==> src/rtl/cordic_angle_ctrl_if.sv <==
// Request/response handshake bundle between a client and the CORDIC angle controller.
// The master issues angles and consumes cos/sin; the slave is the controller.
interface cordic_angle_ctrl_if #(
  parameter int unsigned Width = 16
) ();
  logic             req_valid;
  logic             req_ready;
  logic [Width-1:0] angle;
  logic             rsp_valid;
  logic             rsp_ready;
  logic [Width-1:0] cos;
  logic [Width-1:0] sin;
  logic             err;

  modport master (
    output req_valid, angle, rsp_ready,
    input  req_ready, rsp_valid, cos, sin, err
  );

  modport slave (
    input  req_valid, angle, rsp_ready,
    output req_ready, rsp_valid, cos, sin, err
  );
endinterface

==> src/rtl/cordic_angle_ctrl.sv <==
// Folds a full-circle angle into the CORDIC core's half-circle range, runs the core once,
// and un-folds the result into a held cos/sin response (or an error on range/timeout).
module cordic_angle_ctrl #(
  parameter int unsigned Width      = 16,
  parameter int unsigned FracBits   = 13,
  parameter int          XInit      = 4975,
  parameter int          HalfPi     = 12868,
  parameter int          Pi         = 25736,
  parameter int unsigned TimeoutCyc = 64
) (
  input  logic             clk_i,
  input  logic             rst_i,
  cordic_angle_ctrl_if.slave bus,
  output logic             start_cordic_o,
  output logic [Width-1:0] x0_o,
  output logic [Width-1:0] y0_o,
  output logic [Width-1:0] z0_o,
  input  logic [Width-1:0] xn_i,
  input  logic [Width-1:0] yn_i,
  input  logic             done_tick_cordic_i
);

  if (FracBits >= Width || TimeoutCyc < 2) begin : g_bad_cfg
    $error("cordic_angle_ctrl: FracBits must be < Width and TimeoutCyc >= 2");
  end

  typedef enum logic [1:0] {StIdle, StStart, StWait, StHold} state_e;

  localparam int unsigned CntW = $clog2(TimeoutCyc);
  localparam logic [CntW-1:0] CntLast = CntW'(TimeoutCyc - 1);
  localparam logic signed [Width+1:0] PiE     = (Width+2)'(Pi);
  localparam logic signed [Width+1:0] HalfPiE = (Width+2)'(HalfPi);
  localparam logic [Width-1:0] PiW    = Width'(Pi);
  localparam logic [Width-1:0] XInitW = Width'(XInit);
  localparam logic [Width-1:0] MinNeg = {1'b1, {(Width-1){1'b0}}};
  localparam logic [Width-1:0] MaxPos = {1'b0, {(Width-1){1'b1}}};

  state_e           state_q, state_d;
  logic [CntW-1:0]  cnt_q, cnt_d;
  logic             neg_q, neg_d;
  logic [Width-1:0] x0_q, x0_d, y0_q, y0_d, z0_q, z0_d;
  logic [Width-1:0] cos_q, cos_d, sin_q, sin_d;
  logic             err_q, err_d;

  logic signed [Width+1:0] ang_ext;
  logic [Width-1:0]        z_fold;
  logic                    fold_neg, out_of_range;

  function automatic logic [Width-1:0] neg_sat(input logic [Width-1:0] v);
    return (v == MinNeg) ? MaxPos : Width'(-v);
  endfunction

  // Wrap-around add/sub in Width bits is exact whenever the angle is within +/-Pi.
  always_comb begin
    ang_ext      = (Width+2)'(signed'(bus.angle));
    out_of_range = (ang_ext > PiE) || (ang_ext < -PiE);
    fold_neg     = 1'b1;
    if (ang_ext > HalfPiE) begin
      z_fold = bus.angle - PiW;
    end else if (ang_ext < -HalfPiE) begin
      z_fold = bus.angle + PiW;
    end else begin
      z_fold   = bus.angle;
      fold_neg = 1'b0;
    end
  end

  always_comb begin
    state_d = state_q;
    cnt_d   = cnt_q;
    neg_d   = neg_q;
    x0_d    = x0_q;
    y0_d    = y0_q;
    z0_d    = z0_q;
    cos_d   = cos_q;
    sin_d   = sin_q;
    err_d   = err_q;
    unique case (state_q)
      StIdle: begin
        if (bus.req_valid) begin
          x0_d  = XInitW;
          y0_d  = '0;
          z0_d  = z_fold;
          neg_d = fold_neg;
          if (out_of_range) begin
            err_d   = 1'b1;
            cos_d   = '0;
            sin_d   = '0;
            state_d = StHold;
          end else begin
            state_d = StStart;
          end
        end
      end
      StStart: begin
        cnt_d   = '0;
        state_d = StWait;
      end
      StWait: begin
        // A done tick in the final counted cycle still beats the timeout.
        if (done_tick_cordic_i) begin
          cos_d   = neg_q ? neg_sat(xn_i) : xn_i;
          sin_d   = neg_q ? neg_sat(yn_i) : yn_i;
          err_d   = 1'b0;
          state_d = StHold;
        end else if (cnt_q == CntLast) begin
          cos_d   = '0;
          sin_d   = '0;
          err_d   = 1'b1;
          state_d = StHold;
        end else begin
          cnt_d = cnt_q + 1'b1;
        end
      end
      StHold: begin
        if (bus.rsp_ready) state_d = StIdle;
      end
      default: state_d = StIdle;
    endcase
  end

  always_ff @(posedge clk_i or posedge rst_i) begin
    if (rst_i) begin
      state_q <= StIdle;
      cnt_q   <= '0;
      neg_q   <= 1'b0;
      x0_q    <= '0;
      y0_q    <= '0;
      z0_q    <= '0;
      cos_q   <= '0;
      sin_q   <= '0;
      err_q   <= 1'b0;
    end else begin
      state_q <= state_d;
      cnt_q   <= cnt_d;
      neg_q   <= neg_d;
      x0_q    <= x0_d;
      y0_q    <= y0_d;
      z0_q    <= z0_d;
      cos_q   <= cos_d;
      sin_q   <= sin_d;
      err_q   <= err_d;
    end
  end

  assign bus.req_ready  = (state_q == StIdle);
  assign bus.rsp_valid  = (state_q == StHold);
  assign bus.cos        = cos_q;
  assign bus.sin        = sin_q;
  assign bus.err        = err_q;
  assign start_cordic_o = (state_q == StStart);
  assign x0_o           = x0_q;
  assign y0_o           = y0_q;
  assign z0_o           = z0_q;

endmodule

==> src/flat_wrapper.sv <==
// flat-port wrapper written by rule: the top's interface ports become plain ports
module cordic_angle_ctrl_flat 
#(
  parameter int unsigned Width      = 16,
  parameter int unsigned FracBits   = 13,
  parameter int          XInit      = 4975,
  parameter int          HalfPi     = 12868,
  parameter int          Pi         = 25736,
  parameter int unsigned TimeoutCyc = 64
)
  (clk_i, rst_i, start_cordic_o, x0_o, y0_o, z0_o, xn_i, yn_i, done_tick_cordic_i, bus_req_valid, bus_angle, bus_rsp_ready, bus_req_ready, bus_rsp_valid, bus_cos, bus_sin, bus_err);
  cordic_angle_ctrl_if #(.Width(Width)) bus_i ();
  input  logic clk_i;
  input  logic rst_i;
  output logic start_cordic_o;
  output logic [Width-1:0] x0_o;
  output logic [Width-1:0] y0_o;
  output logic [Width-1:0] z0_o;
  input  logic [Width-1:0] xn_i;
  input  logic [Width-1:0] yn_i;
  input  logic done_tick_cordic_i;
  input wire logic [$bits(bus_i.req_valid)-1:0] bus_req_valid;
  input wire logic [$bits(bus_i.angle)-1:0] bus_angle;
  input wire logic [$bits(bus_i.rsp_ready)-1:0] bus_rsp_ready;
  output wire logic [$bits(bus_i.req_ready)-1:0] bus_req_ready;
  output wire logic [$bits(bus_i.rsp_valid)-1:0] bus_rsp_valid;
  output wire logic [$bits(bus_i.cos)-1:0] bus_cos;
  output wire logic [$bits(bus_i.sin)-1:0] bus_sin;
  output wire logic [$bits(bus_i.err)-1:0] bus_err;
  assign bus_i.req_valid = bus_req_valid;
  assign bus_i.angle = bus_angle;
  assign bus_i.rsp_ready = bus_rsp_ready;
  assign bus_req_ready = bus_i.req_ready;
  assign bus_rsp_valid = bus_i.rsp_valid;
  assign bus_cos = bus_i.cos;
  assign bus_sin = bus_i.sin;
  assign bus_err = bus_i.err;
  cordic_angle_ctrl #(.Width(Width), .FracBits(FracBits), .XInit(XInit), .HalfPi(HalfPi), .Pi(Pi), .TimeoutCyc(TimeoutCyc)) u_core (.clk_i(clk_i), .rst_i(rst_i), .bus(bus_i), .start_cordic_o(start_cordic_o), .x0_o(x0_o), .y0_o(y0_o), .z0_o(z0_o), .xn_i(xn_i), .yn_i(yn_i), .done_tick_cordic_i(done_tick_cordic_i));
endmodule
==> config.mk <==
export PLATFORM = ihp-sg13g2
export DESIGN_NAME = cordic_angle_ctrl_flat
export DESIGN_NICKNAME = d
export VERILOG_FILES = /design/src/rtl/cordic_angle_ctrl_if.sv /design/src/rtl/cordic_angle_ctrl.sv /design/src/flat_wrapper.sv
export SDC_FILE = /design/constraint.sdc
export NUM_CORES = 1
export LEC_CHECK = 0
export ABC_AREA = 1
export BUFFER_PORTS_ARGS = -buffer_cell sg13g2_buf_4
export CAP_MARGIN = 30
export CELL_PAD_IN_SITES_DETAIL_PLACEMENT = 0
export CELL_PAD_IN_SITES_GLOBAL_PLACEMENT = 1
export CORE_AREA = 20 20 181 184
export CTS_CLUSTER_SIZE = 6
export DETAILED_ROUTE_END_ITERATION = 16
export DIE_AREA = 0 0 201 204
export PLACE_DENSITY_LB_ADDON = 0.1
export SYNTH_ARGS = -nofsm -noshare
export SYNTH_HDL_FRONTEND = slang
export SYNTH_SLANG_ARGS = --single-unit
export TNS_END_PERCENT = 1
==> constraint.sdc <==
create_clock -name clk_i -period 1.65 [get_ports clk_i]
set_input_delay 0.0825 -clock clk_i [delete_from_list [all_inputs] [get_ports clk_i]]
set_output_delay 0.0825 -clock clk_i [all_outputs]
set_load 0.02 [all_outputs]
# After elaboration in Yosys (flattened, before gate mapping)
# Index checks and enable logic that the tools add are counted.
[word_totals]
ff_bits = 59
input_bits = 53
output_inout_bits = 84
[classes]
n_addsub = 5
magnitude_cmp = 4
n_eq_ne = 12
n_mux = 29
reduce_logical = 8
[ops]
columns = ["op", "n"]
rows = [
  ["2-to-1 mux 16 bit", 11],
  ["one-hot mux 16 bit (2 select lines)", 2],
  ["equality test 16 bit, second input constant", 2],
  ["negation 16 bit", 2],
  ["adder 16 x 15 -> 16 bit, second input constant", 1],
  ["greater-than comparator 16 x 15 -> 1 bit, second input constant", 1],
  ["greater-than comparator 16 bit, second input constant", 1],
  ["< comparator 16 x 15 -> 1 bit, second input constant", 1],
  ["< comparator 16 bit, second input constant", 1],
  ["subtractor 16 x 15 -> 16 bit, second input constant", 1],
  ["2-to-1 mux 6 bit", 2],
  ["one-hot mux 6 bit (2 select lines)", 1],
  ["2-to-1 mux 2 bit", 5],
  ["!= test 2 bit, second input constant", 4],
  ["one-hot mux 2 bit (4 select lines)", 1],
  ["adder 6 x 1 -> 6 bit, second input constant", 1],
  ["equality test 6 bit, second input constant", 1],
  ["2-to-1 mux 1 bit", 6],
  ["AND reduction 3 bit", 2],
  ["equality test 2 bit, second input constant", 2],
  ["AND reduction 4 bit", 1],
  ["nonzero test 2 bit", 2],
  ["!= test 3 x 2 -> 1 bit, second input constant", 1],
  ["equality test 2 x 1 -> 1 bit, second input constant", 1],
  ["5 further kinds", 5],
]

# Longest topological paths before layout
# Gate-level depths: netlist of run 1.
[depth]
ltp_word = 5
depth_mapped = 17

# Least setup slack after synthesis of run 1
# OpenSTA, ideal clock, no wires.
[synth_path]
path_kind = "register -> register"
from = "register u_core.cnt_q[1]"
to = "register u_core.cos_q[12] (netlist: u_core.bus.cos[12])"
setup_ps = 118
arrival_ps = 1216
slack_ps = 316
stages_incl_launch_ff = 14
path_buffers = 2
path_cell_list = "dfrbpq_1 nand3_1 nor2_2 nand2_1 o21ai_1 nor2_2 a21oi_1 inv_1 nor2b_1 nand3_1 buf_4 buf_8 nand2_2 nand2_2"
[synth_via]
elab_chain_len = 3
[synth_lines]
columns = ["item", "line_no", "text"]
rows = [
  ["from (decl)", "cordic_angle_ctrl.sv:39", "logic [CntW-1:0] cnt_q, cnt_d;"],
  ["from (signal assigned)", "cordic_angle_ctrl.sv:135", "cnt_q <= cnt_d;"],
  ["equality test 6 bit", "cordic_angle_ctrl.sv:106", "end else if (cnt_q == CntLast) begin"],
  ["!= test 3 x 2 -> 1 bit (no line)", "n/a", ""],
  ["AND reduction 4 bit (no line)", "n/a", ""],
  ["to (signal assigned)", "cordic_angle_ctrl.sv:140", "cos_q <= cos_d;"],
  ["to (decl)", "cordic_angle_ctrl.sv:42", "logic [Width-1:0] cos_q, cos_d, sin_q, sin_d;"],
]
# No other way between the ends.
# A chain may end at the register's enable or synchronous reset.

# Worst setup path in the final report of run 1
[layout_path]
from = "register u_core.cnt_q[1]"
to = "register u_core.cos_q[11] (netlist: u_core.bus.cos[11])"
# Same word-level chain as after synthesis.

==> results of run 1 <==
-- critical path, stage by stage (launching register included) --
cell and delay, ps:
dfrbpq_2 200, nand3_1 120, nor2_2 110, nand2_2 60, o21ai_1 140, nor2_2 70, a21oi_2 70, inv_1 60
nor2b_2 60, nand3_1 160, buf_8 130, buf_4 110, nand2_1 60, nand2_2 50
-- layout by cell type, fill, tap and decap left out, types with 4 or more instances in the layout --
master	netlist	routed
nand2_1	138	137
buf_4	3	115
nand2_2	85	86
inv_1	69	75
dfrbpq_1	58	56
nand3_1	37	37
buf_1	39	36
nor2_1	29	29
tielo	1	23
a21oi_1	23	22
xnor2_1	22	22
o21ai_1	20	20
buf_16	3	16
nand2b_1	11	11
nand4_1	10	10
nor3_2	7	7
buf_2	1	6
nor2_2	5	5
nor3_1	5	5
xor2_1	4	4
buf_8	7	4
dlygate4sd3_1	0	4
-- logic make-up (layout without fill, tap and decap cells) --
kind of cell	count (synthesis)	after routing
buffers and inverters	123	257
XOR/XNOR	26	26
AND/OR/NAND/NOR	333	333
AO/OA/AOI/OAI	45	45
other	1	23
flip-flops	58	58
-- cell usage after synthesis (2+ instances only) --
cell / number / share of area (%)
nand2b_1: 11 / 1.3
xor2_1: 4 / 0.76
a21oi_1: 23 / 2.7
nor2b_1: 2 / 0.24
nand4_1: 10 / 1.4
inv_1: 69 / 4.9
buf_4: 3 / 0.57
nor2_1: 29 / 2.8
nand2_2: 85 / 12
nand3_1: 37 / 4.4
nor3_1: 5 / 0.59
buf_8: 7 / 2.2
o21ai_1: 20 / 2.4
nor3_2: 7 / 1.5
nand2_1: 138 / 13
dfrbpq_1: 58 / 37
xnor2_1: 22 / 4.2
buf_1: 39 / 3.7
buf_16: 3 / 1.8
nand3b_1: 2 / 0.33
nor2_2: 5 / 0.71
-- sequential cells by signal, summed over array words and instances (netlist names) --
signal and cells:
u_core.bus.cos 16, u_core.z0_o 15, u_core.state_q 2, u_core.x0_o 1, u_core.bus.sin 16, u_core.neg_q 1, u_core.cnt_q 6, u_core.bus.err 1
-- through the flow --
stage	power (mW)	hold slack (ps)	utilization (%)	setup WS [ps]
finish	7.69	22.2	39.5	138
global route	8.15	9.32	39.5	2.48
CTS	7.73	3.28	39.1	25.5
detailed placement	5.65	278	35.8	47.1
global placement	5.64	278	35.8	69.6
floorplan	4.67	195	-	316
-- area by class of cell --
| cell class | count | area (sq um) |
|---|---|---|
| Multi-Input combinational cell | 404 | 3770 |
| Timing Repair Buffer | 164 | 2120 |
| Tie cell | 23 | 167 |
| Clock inverter | 6 | 32.7 |
| Clock buffer | 17 | 749 |
| Inverter | 70 | 386 |
| Fill cell | 1664 | 15500 |
| Sequential cell | 58 | 2840 |
-- timing repair --
action | in CTS | in global routing
hold buffers | 4 | 0
endpoints found under the hold margin | 4 | 0
endpoints found under the setup margin | 0 | 33
setup buffers | 0 | 8
gates resized for setup | 0 | 8
-- power breakdown --
part | switching (mW) | internal [mW]
Combinational | 1.48 | 1.27
Clock | 0.568 | 1.46
Sequential | 0.243 | 2.67
-- metal layers --
layer	wire length, um	track usage [%]
Metal2	9510	14.0
Metal3	8410	10.3
Metal4	76	0
Metal5	0	0
-- worst max-delay path by stage --
stage	start	endpoint	slack, ps
finish	u_core.cnt_q[1]$_DFFE_PP0P_	u_core.bus.cos[11]$_DFFE_PP0P_	140
global route	u_core.cnt_q[1]$_DFFE_PP0P_	u_core.bus.cos[11]$_DFFE_PP0P_	2
CTS	u_core.cnt_q[1]$_DFFE_PP0P_	u_core.bus.cos[0]$_DFFE_PP0P_	30
detailed placement	u_core.cnt_q[1]$_DFFE_PP0P_	u_core.bus.cos[0]$_DFFE_PP0P_	50
global placement	xn_i[1]	u_core.bus.cos[0]$_DFFE_PP0P_	70
floorplan	u_core.cnt_q[1]$_DFFE_PP0P_	u_core.bus.cos[12]$_DFFE_PP0P_	320
==> results.tsv, run 1 <==
stage	metric	value	unit
hold_path	hold depth	3	
placement	gpl congestion	0.538	
setup_path	startpoint type of the worst setup path	flop	
layout	layout overhead on the synthesized area	32.0	%
sta	Worst-Margin Slew	239	ps
route	routed vias/inst	5.11	
cts	worst-skew pair later-pin latency	300	ps
setup_path	Reg2Reg Setup Slack	140	ps
floorplan	core area	25500	sq um
route	number of detailed-routing iterations run before antenna repair	4	
global_route	All-Layer GR Usage	6.00	%
setup_path	depth of the most critical reg-to-reg path	13	
setup_path	crit end category	flop	
sta	sum of negative setup slack	0	ps
floorplan	die span in y	204	um
sta	relative max-transition margin	90.4	%
synthesis	mean area per synthesized cell	13.0	sq um
route	routed via count	3791	
synthesis	simple-gate portion of the synthesized area	38.9	%
route	Total Wirelength	18.0	mm
sta	final setup violation count	0	
layout	net count reported at finish	791	
layout	non-filler instance count after layout	742	
cts	Longest Clk Path Bufs	2	
sta	endpoints failing hold	0	
placement	placed cell areas	9140	sq um
layout	proportion of layout cells with a drive suffix above 1	33.2	%
floorplan	Tapcells	0	
hold_path	endpoint of the worst hold-timing path	u_core.state_q[0]$_DFFE_PP0P_	
synthesis	number of instances in the synthesized netlist	586	
setup_path	Critical Path RT	1830	ps
synthesis	primary flip-flop cell chosen by synthesis mapping	dfrbpq_1	
floorplan	die outline width	201	um
cts	CTS clk-pin slew, worst paths	30	ps
hold_path	worst hold start	bus_rsp_ready	
route	Starting DRT DRC Count	103	
floorplan	Boundary Pins	137	
setup_path	Critical R2R Launch	u_core.cnt_q[1]$_DFFE_PP0P_	
route	Routed WL per cell	24.3	um
cts	CTS tree	built	
sta	unrepaired setup endpoints after global routing	false	
synthesis	multiplexer share of the synthesized area	0	%
power_and_ir_drop	power per standard cell area	764	nW/um^2
setup_path	worst path arrival time	1690	ps
floorplan	number of core rows	42	
power_and_ir_drop	largest voltage drop on the vdd net	0.0296	V
synthesis	area of the mapped netlist	7630	sq um
cts	clock root buffer	buf_8	
route	post-route ant nets	0	
status	result of the run	complete, but fails checks	
global_route	maximum number of pins on one net before global-route repair	17	
synthesis	fraction of synthesized cell area in xor and xnor cells	4.95	%
sta	min cycle time layout	1510	ps
layout	antenna diode count	0	
setup_path	crit path max fanout	8	
cts	clock sink total	58	
status	violations in the final reports	fanout limit	
placement	final HPWL from detailed placement	15.0	mm
cts	count of H-tree levels built during CTS	4	
sta	Tcrit/Tclk final	91.6	%
sta	number of max-fanout violations in the final report	1	
floorplan	starting density of the core	29.9	%
power_and_ir_drop	leakage power of the design	1030	nW
global_route	via count of the first global-routing pass	4104	
synthesis	largest family of logic cells by synthesized area	simple AND/OR/NAND/NOR gates	
placement	cell total after placement	707	
sta	worst-case clock skew	4.74	ps
setup_path	category of the most critical setup path	flop to flop	
synthesis	sequential area share after synthesis	37.2	%
global_route	global-route wire length before repair	27.4	mm
layout	post-layout instance area	10100	sq um
job	number of maximum-capacitance constraint violations	0	
route	remaining routing DRC violations	0	
cts	number of buffers created by CTS	17	
hold_path	type of the most critical hold path	input pin to flop	
setup_path	endpoint of the lowest-slack register-to-register path	u_core.bus.cos[11]$_DFFE_PP0P_	
synthesis	compound-cell area share of the yosys netlist	5.45	%
placement	Port Buffer Count	113	
global_route	total congestion overflow after global routing	0	
sta	Peak Freq	662	MHz
sta	fin. max-slew vios	0	
synthesis	FF+latch count, synth	58	
synthesis	number of synthesis warnings	1	
synthesis	Unique masters post-synth	28	
floorplan	Die Area	41000	sq um
global_route	number of antenna violations at the first check in global routing	0	
No activity file was read; power rests on OpenSTA's default activity.
==> run 2: changes to the inputs <==
--- a/config.mk
+++ b/config.mk
@@ -15,6 +15,7 @@
 export DETAILED_ROUTE_END_ITERATION = 16
 export DIE_AREA = 0 0 201 204
 export PLACE_DENSITY_LB_ADDON = 0.1
+export REMOVE_ABC_BUFFERS = 1
 export SYNTH_ARGS = -nofsm -noshare
 export SYNTH_HDL_FRONTEND = slang
 export SYNTH_SLANG_ARGS = --single-unit
==> run 2 against run 1 <==
Against the previous run:
- the flow still finishes with violations (fanout limit)
- largest cell class unchanged
- largest power group unchanged
- sequential power about the same
- clock power about the same
- final cell count decreased by 1.1%
- clock-buffer cell count unchanged
- core utilization decreased by 0.36 points
- design area decreased by 0.90%
==> results.tsv, run 2 (synthesis results as in run 1) <==
stage	metric	value	unit	change
global_route	All-Layer GR Usage	5.95	%	was 6.00%
placement	Port Buffer Count	113		unchanged
route	Routed WL per cell	24.2	um	was 24.3 um
route	routed via count	3761		was 3791
layout	FILL cells	1676		was 1664
setup_path	cell with the largest stage delay on the worst path	dfrbpq_1		was dfrbpq_2
cts	clock sink total	58		unchanged
setup_path	cells traversed along the worst timing path	nand3_1, nor2_2, nand2_1, o21ai_1, nor2_2, a21oi_2, inv_1, nor2b_2, nand3_1, buf_8, buf_4, nand2_2, nand2_1		was nand3_1, nor2_2, nand2_2, o21ai_1, nor2_2, a21oi_2, inv_1, nor2b_2, nand3_1, buf_8, buf_4, nand2_1, nand2_2
power_and_ir_drop	leakage power of the design	1030	nW	about the same
global_route	maximum number of pins on one net before global-route repair	17		unchanged
layout	proportion of layout cells with a drive suffix above 1	32.8	%	was 33.2%
layout	antenna diode count	0		unchanged
cts	count of H-tree levels built during CTS	4		unchanged
setup_path	crit path max fanout	8		unchanged
floorplan	die outline width	201	um	unchanged
sta	Tcrit/Tclk final	91.0	%	was 91.6%
route	post-route ant nets	0		unchanged
cts	number of buffers created by CTS	17		unchanged
placement	gpl congestion	0.537		was 0.538
global_route	via count of the first global-routing pass	4139		was 4104
floorplan	Tapcells	0		unchanged
sta	relative max-transition margin	90.4	%	about the same
route	remaining routing DRC violations	0		unchanged
setup_path	Worst path max stage delay	200	ps	about the same
setup_path	Critical Path RT	1830	ps	about the same
setup_path	family with the most delay on the worst path	simple AND/OR/NAND/NOR gates		unchanged
cts	worst-skew pair later-pin latency	300	ps	about the same
route	Starting DRT DRC Count	98		was 103
layout	net count reported at finish	783		was 791
setup_path	critical path buffer and inverter count	3		unchanged
layout	layout overhead on the synthesized area	30.8	%	was 32.0%
setup_path	category of the most critical setup path	flop to flop		unchanged
route	number of detailed-routing iterations run before antenna repair	4		unchanged
setup_path	startpoint type of the worst setup path	flop		unchanged
cts	Longest Clk Path Bufs	2		unchanged
power_and_ir_drop	Pwr Total	7.63	mW	was 7.69 mW
hold_path	type of the most critical hold path	input pin to flop		unchanged
global_route	GRT Metal4 Usage	0	%	unchanged
floorplan	starting density of the core	29.9	%	unchanged
layout	most common cell after layout, fill and taps aside	nand2_1		unchanged
floorplan	Boundary Pins	137		unchanged
sta	unrepaired setup endpoints after global routing	false		unchanged
sta	min cycle time layout	1500	ps	was 1510 ps
global_route	grt Metal2 use	13.7	%	was 14.0%
cts	CTS clk-pin slew, worst paths	30	ps	about the same
cts	CTS tree	built		unchanged
setup_path	crit end category	flop		unchanged
sta	Worst-Margin Slew	242	ps	was 239 ps
cts	clock root buffer	buf_8		unchanged
global_route	total congestion overflow after global routing	0		unchanged
sta	worst-case clock skew	6.98	ps	was 4.74 ps
global_route	global-route wire length before repair	27.4	mm	about the same
floorplan	core area	25500	sq um	unchanged
sta	endpoints failing hold	0		unchanged
route	Total Wirelength	17.8	mm	was 18.0 mm
sta	number of max-fanout violations in the final report	1		unchanged
job	number of maximum-capacitance constraint violations	0		unchanged
setup_path	worst path arrival time	1680	ps	was 1690 ps
status	result of the run	complete, but fails checks		unchanged
global_route	number of antenna violations at the first check in global routing	0		unchanged
status	violations in the final reports	fanout limit		unchanged
layout	final core utilization	39.1	%	was 39.5%
floorplan	number of core rows	42		unchanged
floorplan	Die Area	41000	sq um	unchanged
power_and_ir_drop	power per standard cell area	764	nW/um^2	about the same
global_route	most heavily used metal layer in global routing	Metal2		unchanged
global_route	global routing usage on Metal3	10.4	%	was 10.3%
placement	final HPWL from detailed placement	15.0	mm	about the same
sta	Peak Freq	666	MHz	was 662 MHz
layout	most used cells in the layout excluding fill and tap cells	nand2_1 (138), buf_4 (118), nand2_2 (85)		was nand2_1 (137), buf_4 (115), nand2_2 (86)
sta	final setup violation count	0		unchanged
layout	post-layout instance area	9980	sq um	was 10100 sq um
placement	placed cell areas	9100	sq um	was 9140 sq um
power_and_ir_drop	largest voltage drop on the vdd net	0.0298	V	was 0.0296 V
route	routed vias/inst	5.12		was 5.11
sta	fin. max-slew vios	0		unchanged
floorplan	die span in y	204	um	unchanged
-- run 2: cell count changes in the layout (fill, tap and decap cells not counted) --
cell,previous run,this run
dlygate4sd3_1,4,3
dfrbpq_2,2,0
buf_8,4,2
buf_4,115,118
buf_1,36,31
buf_2,6,3
nand2_2,86,85
nand2_1,137,138
dfrbpq_1,56,58
-- run 2: final timing paths --
path                       cells past startpoint  slack [ps]                      startpoint                        endpoint
hold / removal                                 3          20                   bus_rsp_ready   u_core.state_q[0]$_DFFE_PP0P_
setup / recovery                              13         150     u_core.cnt_q[1]$_DFFE_PP0P_  u_core.bus.sin[12]$_DFFE_PP0P_
setup reg to reg                              13         150     u_core.cnt_q[1]$_DFFE_PP0P_  u_core.bus.sin[12]$_DFFE_PP0P_
min in group asynchronous                      2          80                           rst_i     u_core.z0_o[12]$_DFFE_PP0P_
max in group asynchronous                      4        1010                           rst_i  u_core.bus.sin[13]$_DFFE_PP0P_
hold reg to reg                                2         290  u_core.bus.cos[12]$_DFFE_PP0P_  u_core.bus.cos[12]$_DFFE_PP0P_
-- run 2: area by class of cell --
type	instances	area, sq um	area share [%]
sequential	58	2840	28.5
multi-input combinational	404	3770	37.7
timing repair buffer	156	2040	20.4
tie	23	167	1.67
inverter	70	386	3.87
clock inverter	6	32.7	0.327
clock buffer	17	749	7.51
-- run 2: report_power, final --
part           total [mW]  internal [mW]  switching (mW)
clock network        2.03           1.46           0.566
logic                2.70           1.24            1.47
registers            2.90           2.67           0.236
-- run 2: metal layers --
layer	vias up	wire length, um
Metal2	1645	9270
Metal1	2098	-
Metal4	0	76
Metal5	-	0
Metal3	18	8440
-- run 2: repair_timing --
| action | 4_1_cts | 5_1_grt |
|---|---|---|
| setup buffers | 0 | 3 |
| endpoints found under the setup margin | 0 | 29 |
| hold buffers | 3 | 0 |
| gates resized for setup | 0 | 5 |
| hold endpoints to repair | 3 | 0 |
-- run 2: worst register-to-register path, delay by kind of cell, from the launching register on --
family / cells / stage delay, ps
AOI/OAI and AO/OA: 2 / 240
DFF: 1 / 200
buffers and inverters: 3 / 300
and+or+nand+nor: 8 / 650
-- run 2: through the flow --
stage	hold slack (ps)	instances	worst slack [ps]	setup TNS, ps
6_report	23.7	734	148	0
5_1_grt	10.6	734	7.56	0
4_1_cts	5.24	731	69.6	0
3_5_place_dp	284	705	55.6	0
3_3_place_gp	284	705	51.5	0
2_1_floorplan	195	555	-520	-15730
==> run 3: changes to the inputs <==
--- a/config.mk
+++ b/config.mk
@@ -5,15 +5,14 @@
 export SDC_FILE = /design/constraint.sdc
 export NUM_CORES = 1
 export LEC_CHECK = 0
-export ABC_AREA = 1
 export BUFFER_PORTS_ARGS = -buffer_cell sg13g2_buf_4
 export CAP_MARGIN = 30
 export CELL_PAD_IN_SITES_DETAIL_PLACEMENT = 0
 export CELL_PAD_IN_SITES_GLOBAL_PLACEMENT = 1
-export CORE_AREA = 20 20 181 184
+export CORE_AREA = 20 20 194 197
 export CTS_CLUSTER_SIZE = 6
 export DETAILED_ROUTE_END_ITERATION = 16
-export DIE_AREA = 0 0 201 204
+export DIE_AREA = 0 0 214 217
 export PLACE_DENSITY_LB_ADDON = 0.1
 export REMOVE_ABC_BUFFERS = 1
 export SYNTH_ARGS = -nofsm -noshare
==> run 3 against run 2 <==
Against the previous run:
- the flow still finishes with violations (fanout limit)
- sequential share of layout area rose by 0.74 points
- synthesized cell count fell by 14%
- setup slack improved by 62 ps
- final cell count fell by 12%
- wire length rose by 7.9%
- design area fell by 2.5%
- via count rose by 3.3%
- synthesized area fell by 2.9%
- first-iteration DRC count rose by 82%
==> results.tsv, run 3 <==
stage	metric	value	unit	change
status	result of the run	complete, but fails checks		unchanged
status	violations in the final reports	fanout limit		unchanged
sta	Peak Freq	695	MHz	was 666 MHz
synthesis	mean area per synthesized cell	14.7	sq um	was 13.0 sq um
synthesis	area of the mapped netlist	7400	sq um	was 7630 sq um
synthesis	cell types with the highest counts after synthesis	dfrbpq_1 (58), buf_1 (54), o21ai_1 (38)		was nand2_1 (138), nand2_2 (85), inv_1 (69)
floorplan	die outline width	214	um	was 201 um
route	Metal3 layer wire length in the routed design	8.89	mm	was 8.44 mm
floorplan	Tapcells	0		unchanged
power_and_ir_drop	power per standard cell area	765	nW/um^2	was 764 nW/um^2
cts	CTS tree	built		unchanged
sta	unrepaired setup endpoints after global routing	false		unchanged
route	Starting DRT DRC Count	178		was 98
setup_path	crit path max fanout	8		unchanged
sta	endpoints failing hold	0		unchanged
power_and_ir_drop	Pwr Total	7.44	mW	was 7.63 mW
route	remaining routing DRC violations	0		unchanged
sta	min cycle time layout	1440	ps	was 1500 ps
cts	Hold Buf Count CTS	4		was 3
setup_path	category of the most critical setup path	input pin to flop		was flop to flop
power_and_ir_drop	largest voltage drop on the vdd net	0.00734	V	was 0.0298 V
route	routed via count	3885		was 3761
layout	most used cells in the layout excluding fill and tap cells	buf_4 (113), dfrbpq_1 (58), buf_1 (46)		was nand2_1 (138), buf_4 (118), nand2_2 (85)
floorplan	starting density of the core	24.5	%	was 29.9%
global_route	number of antenna violations at the first check in global routing	0		unchanged
power_and_ir_drop	leakage power of the design	1340	nW	was 1030 nW
synthesis	sequential area share after synthesis	38.4	%	was 37.2%
route	DRT Metal2 WL	10.1	mm	was 9.27 mm
route	routed vias/inst	5.99		was 5.12
synthesis	Unique masters post-synth	35		was 28
placement	Port Buffer Count	113		unchanged
layout	antenna diode count	0		unchanged
layout	layout overhead on the synthesized area	31.4	%	was 30.8%
sta	Worst-Margin Slew	310	ps	was 242 ps
global_route	global-route wire length before repair	29.3	mm	was 27.4 mm
sta	worst-case clock skew	12.5	ps	was 6.98 ps
setup_path	Critical Path RT	1820	ps	was 1830 ps
route	routed length on Metal4	220	um	was 76 um
global_route	grt Metal2 use	13.6	%	was 13.7%
global_route	GRT Metal4 Usage	0	%	unchanged
global_route	most heavily used metal layer in global routing	Metal2		unchanged
synthesis	FF+latch count, synth	58		unchanged
route	number of detailed-routing iterations run before antenna repair	4		unchanged
cts	count of H-tree levels built during CTS	4		unchanged
sta	sum of negative setup slack	0	ps	unchanged
cts	quantity of gates resized following cts	0		unchanged
cts	worst-skew pair later-pin latency	300	ps	about the same
cts	buffers inserted during post-CTS setup optimization	0		unchanged
setup_path	startpoint type of the worst setup path	input pin		was flop
setup_path	most used cell, CP	nor4_1		
sta	number of max-fanout violations in the final report	1		unchanged
floorplan	Die Area	46400	sq um	was 41000 sq um
placement	final HPWL from detailed placement	16.0	mm	was 15.0 mm
global_route	via count of the first global-routing pass	4172		was 4139
synthesis	primary flip-flop cell chosen by synthesis mapping	dfrbpq_1		unchanged
cts	clock sink total	58		unchanged
setup_path	worst path arrival time	1610	ps	was 1680 ps
hold_path	type of the most critical hold path	input pin to flop		unchanged
sta	final setup violation count	0		unchanged
cts	CTS clk-pin slew, worst paths	30	ps	about the same
global_route	All-Layer GR Usage	5.66	%	was 5.95%
placement	gpl congestion	0.526		was 0.537
global_route	global routing usage on Metal3	9.45	%	was 10.4%
layout	net count reported at finish	698		was 783
global_route	total congestion overflow after global routing	0		unchanged
synthesis	Area contributors post-synth	dfrbpq_1 (38%), a21o_1 (6.2%), buf_1 (5.3%), o21ai_1 (4.7%), a21oi_1 (4.5%)		was dfrbpq_1 (37%), nand2_1 (13%), nand2_2 (12%), inv_1 (4.9%), nand3_1 (4.4%)
layout	most common cell after layout, fill and taps aside	buf_4		was nand2_1
setup_path	cells traversed along the worst timing path	dlygate4sd3_1, buf_4, or4_1, nor4_1, nor4_1, nor4_2, or2_2, buf_8, buf_2, a21o_1		was nand3_1, nor2_2, nand2_1, o21ai_1, nor2_2, a21oi_2, inv_1, nor2b_2, nand3_1, buf_8, buf_4, nand2_2, nand2_1
route	post-route ant nets	0		unchanged
synthesis	number of instances in the synthesized netlist	505		was 586
synthesis	number of synthesis warnings	1		unchanged
sta	fin. max-slew vios	0		unchanged
setup_path	Worst path max stage delay	360	ps	was 200 ps
synthesis	dominant cell type by area after synthesis	dfrbpq_1		unchanged
floorplan	Boundary Pins	137		unchanged
job	number of maximum-capacitance constraint violations	0		unchanged
cts	clock root buffer	buf_8		unchanged
floorplan	die span in y	217	um	was 204 um
route	Total Wirelength	19.2	mm	was 17.8 mm
route	Routed WL per cell	29.6	um	was 24.2 um
sta	Tcrit/Tclk final	87.2	%	was 91.0%
cts	Longest Clk Path Bufs	2		unchanged
synthesis	dominant cell by count in the synthesized netlist	dfrbpq_1		was nand2_1
cts	number of buffers created by CTS	17		unchanged
floorplan	number of core rows	46		was 42
setup_path	crit end category	flop		unchanged
floorplan	core area	30200	sq um	was 25500 sq um
layout	proportion of layout cells with a drive suffix above 1	22.2	%	was 32.8%
sta	relative max-transition margin	87.6	%	was 90.4%
global_route	maximum number of pins on one net before global-route repair	17		unchanged
setup_path	cell with the largest stage delay on the worst path	dlygate4sd3_1		was dfrbpq_1
synthesis	Yosys top cell area share	38.4	%	was 37.2%
run 3: cell types whose count changed in the layout (fill, tap and decap cells not counted), moves of 16 or more:
cell / change
xor2_1: +16
xnor2_1: -18
a21o_1: +36
nand2_1: -102
and2_1: +17
nand3_1: -26
nor3_1: +21
a221oi_1: +16
o21ai_1: +18
inv_1: -48
nand2_2: -85
run 3: metal layers:
metal,part of all wire (%),vias to the layer above
Metal4,1.1,2
Metal3,46,42
Metal2,53,1791
Metal5,0.021,-
Metal1,-,2050
run 3: critical path, delay by kind of cell:
| family | cells | cell delay (ps) |
|---|---|---|
| and+or+nand+nor | 5 | 740 |
| buffers and inverters | 4 | 670 |
| AOI/OAI and AO/OA | 1 | 120 |
run 3: kinds of logic (layout without fill, tap and decap cells):
| group | Yosys count | count (layout) | synth area share (%) |
|---|---|---|---|
| other | 1 | 23 | 0.0980 |
| and+or+nand+nor | 189 | 189 | 23.9 |
| muxes | 9 | 9 | 2.21 |
| buffers and inverters | 93 | 215 | 11.6 |
| xor gates and xnor gates | 24 | 24 | 4.70 |
| DFF | 58 | 58 | 38.4 |
| AOI/OAI and AO/OA | 131 | 131 | 19.1 |
run 3: final timing paths:
path,from,end,slack [ps],cells after the start
setup / recovery,bus_angle[2],u_core.bus.sin[1]$_DFFE_PP0P_,210,10
min in group asynchronous,rst_i,u_core.z0_o[3]$_DFFE_PP0P_,100,2
setup reg to reg,u_core.state_q[0]$_DFFE_PP0P_,u_core.cnt_q[4]$_DFFE_PP0P_,360,6
hold / removal,done_tick_cordic_i,u_core.bus.err$_DFFE_PP0P_,40,3
hold reg to reg,u_core.z0_o[9]$_DFFE_PP0P_,u_core.z0_o[9]$_DFFE_PP0P_,280,2
max in group asynchronous,rst_i,u_core.bus.cos[14]$_DFFE_PP0P_,1070,4
run 3: per-stage QoR:
stage                     hold slack (ps)  std cells  setup slack (ps)  utilization (%)  cell area [sq um]
after floorplan                       164        455               108                -               6820
after global placement                256        622              52.6             29.4               8880
after detailed placement              259        622              70.8             29.4               8880
after CTS                            16.8        649               198             32.2               9730
after global routing                 14.1        649              70.5             32.2               9730
final                                37.0        649               211             32.2               9730
run 3: cell type report:
class                      count  area (sq um)
clock buffer                  17           749
timing repair buffer         171          2130
fill                        2031         20500
tie                           23           167
inverter                      21           114
multi-input combinational    353          3700
clock inverter                 6          32.7
sequential                    58          2840
run 3: report_power, final:
group / internal (mW) / total [mW] / switching [mW]
sequential: 2.73 / 2.98 / 0.242
combinational: 1.19 / 2.44 / 1.24
clock: 1.46 / 2.03 / 0.568
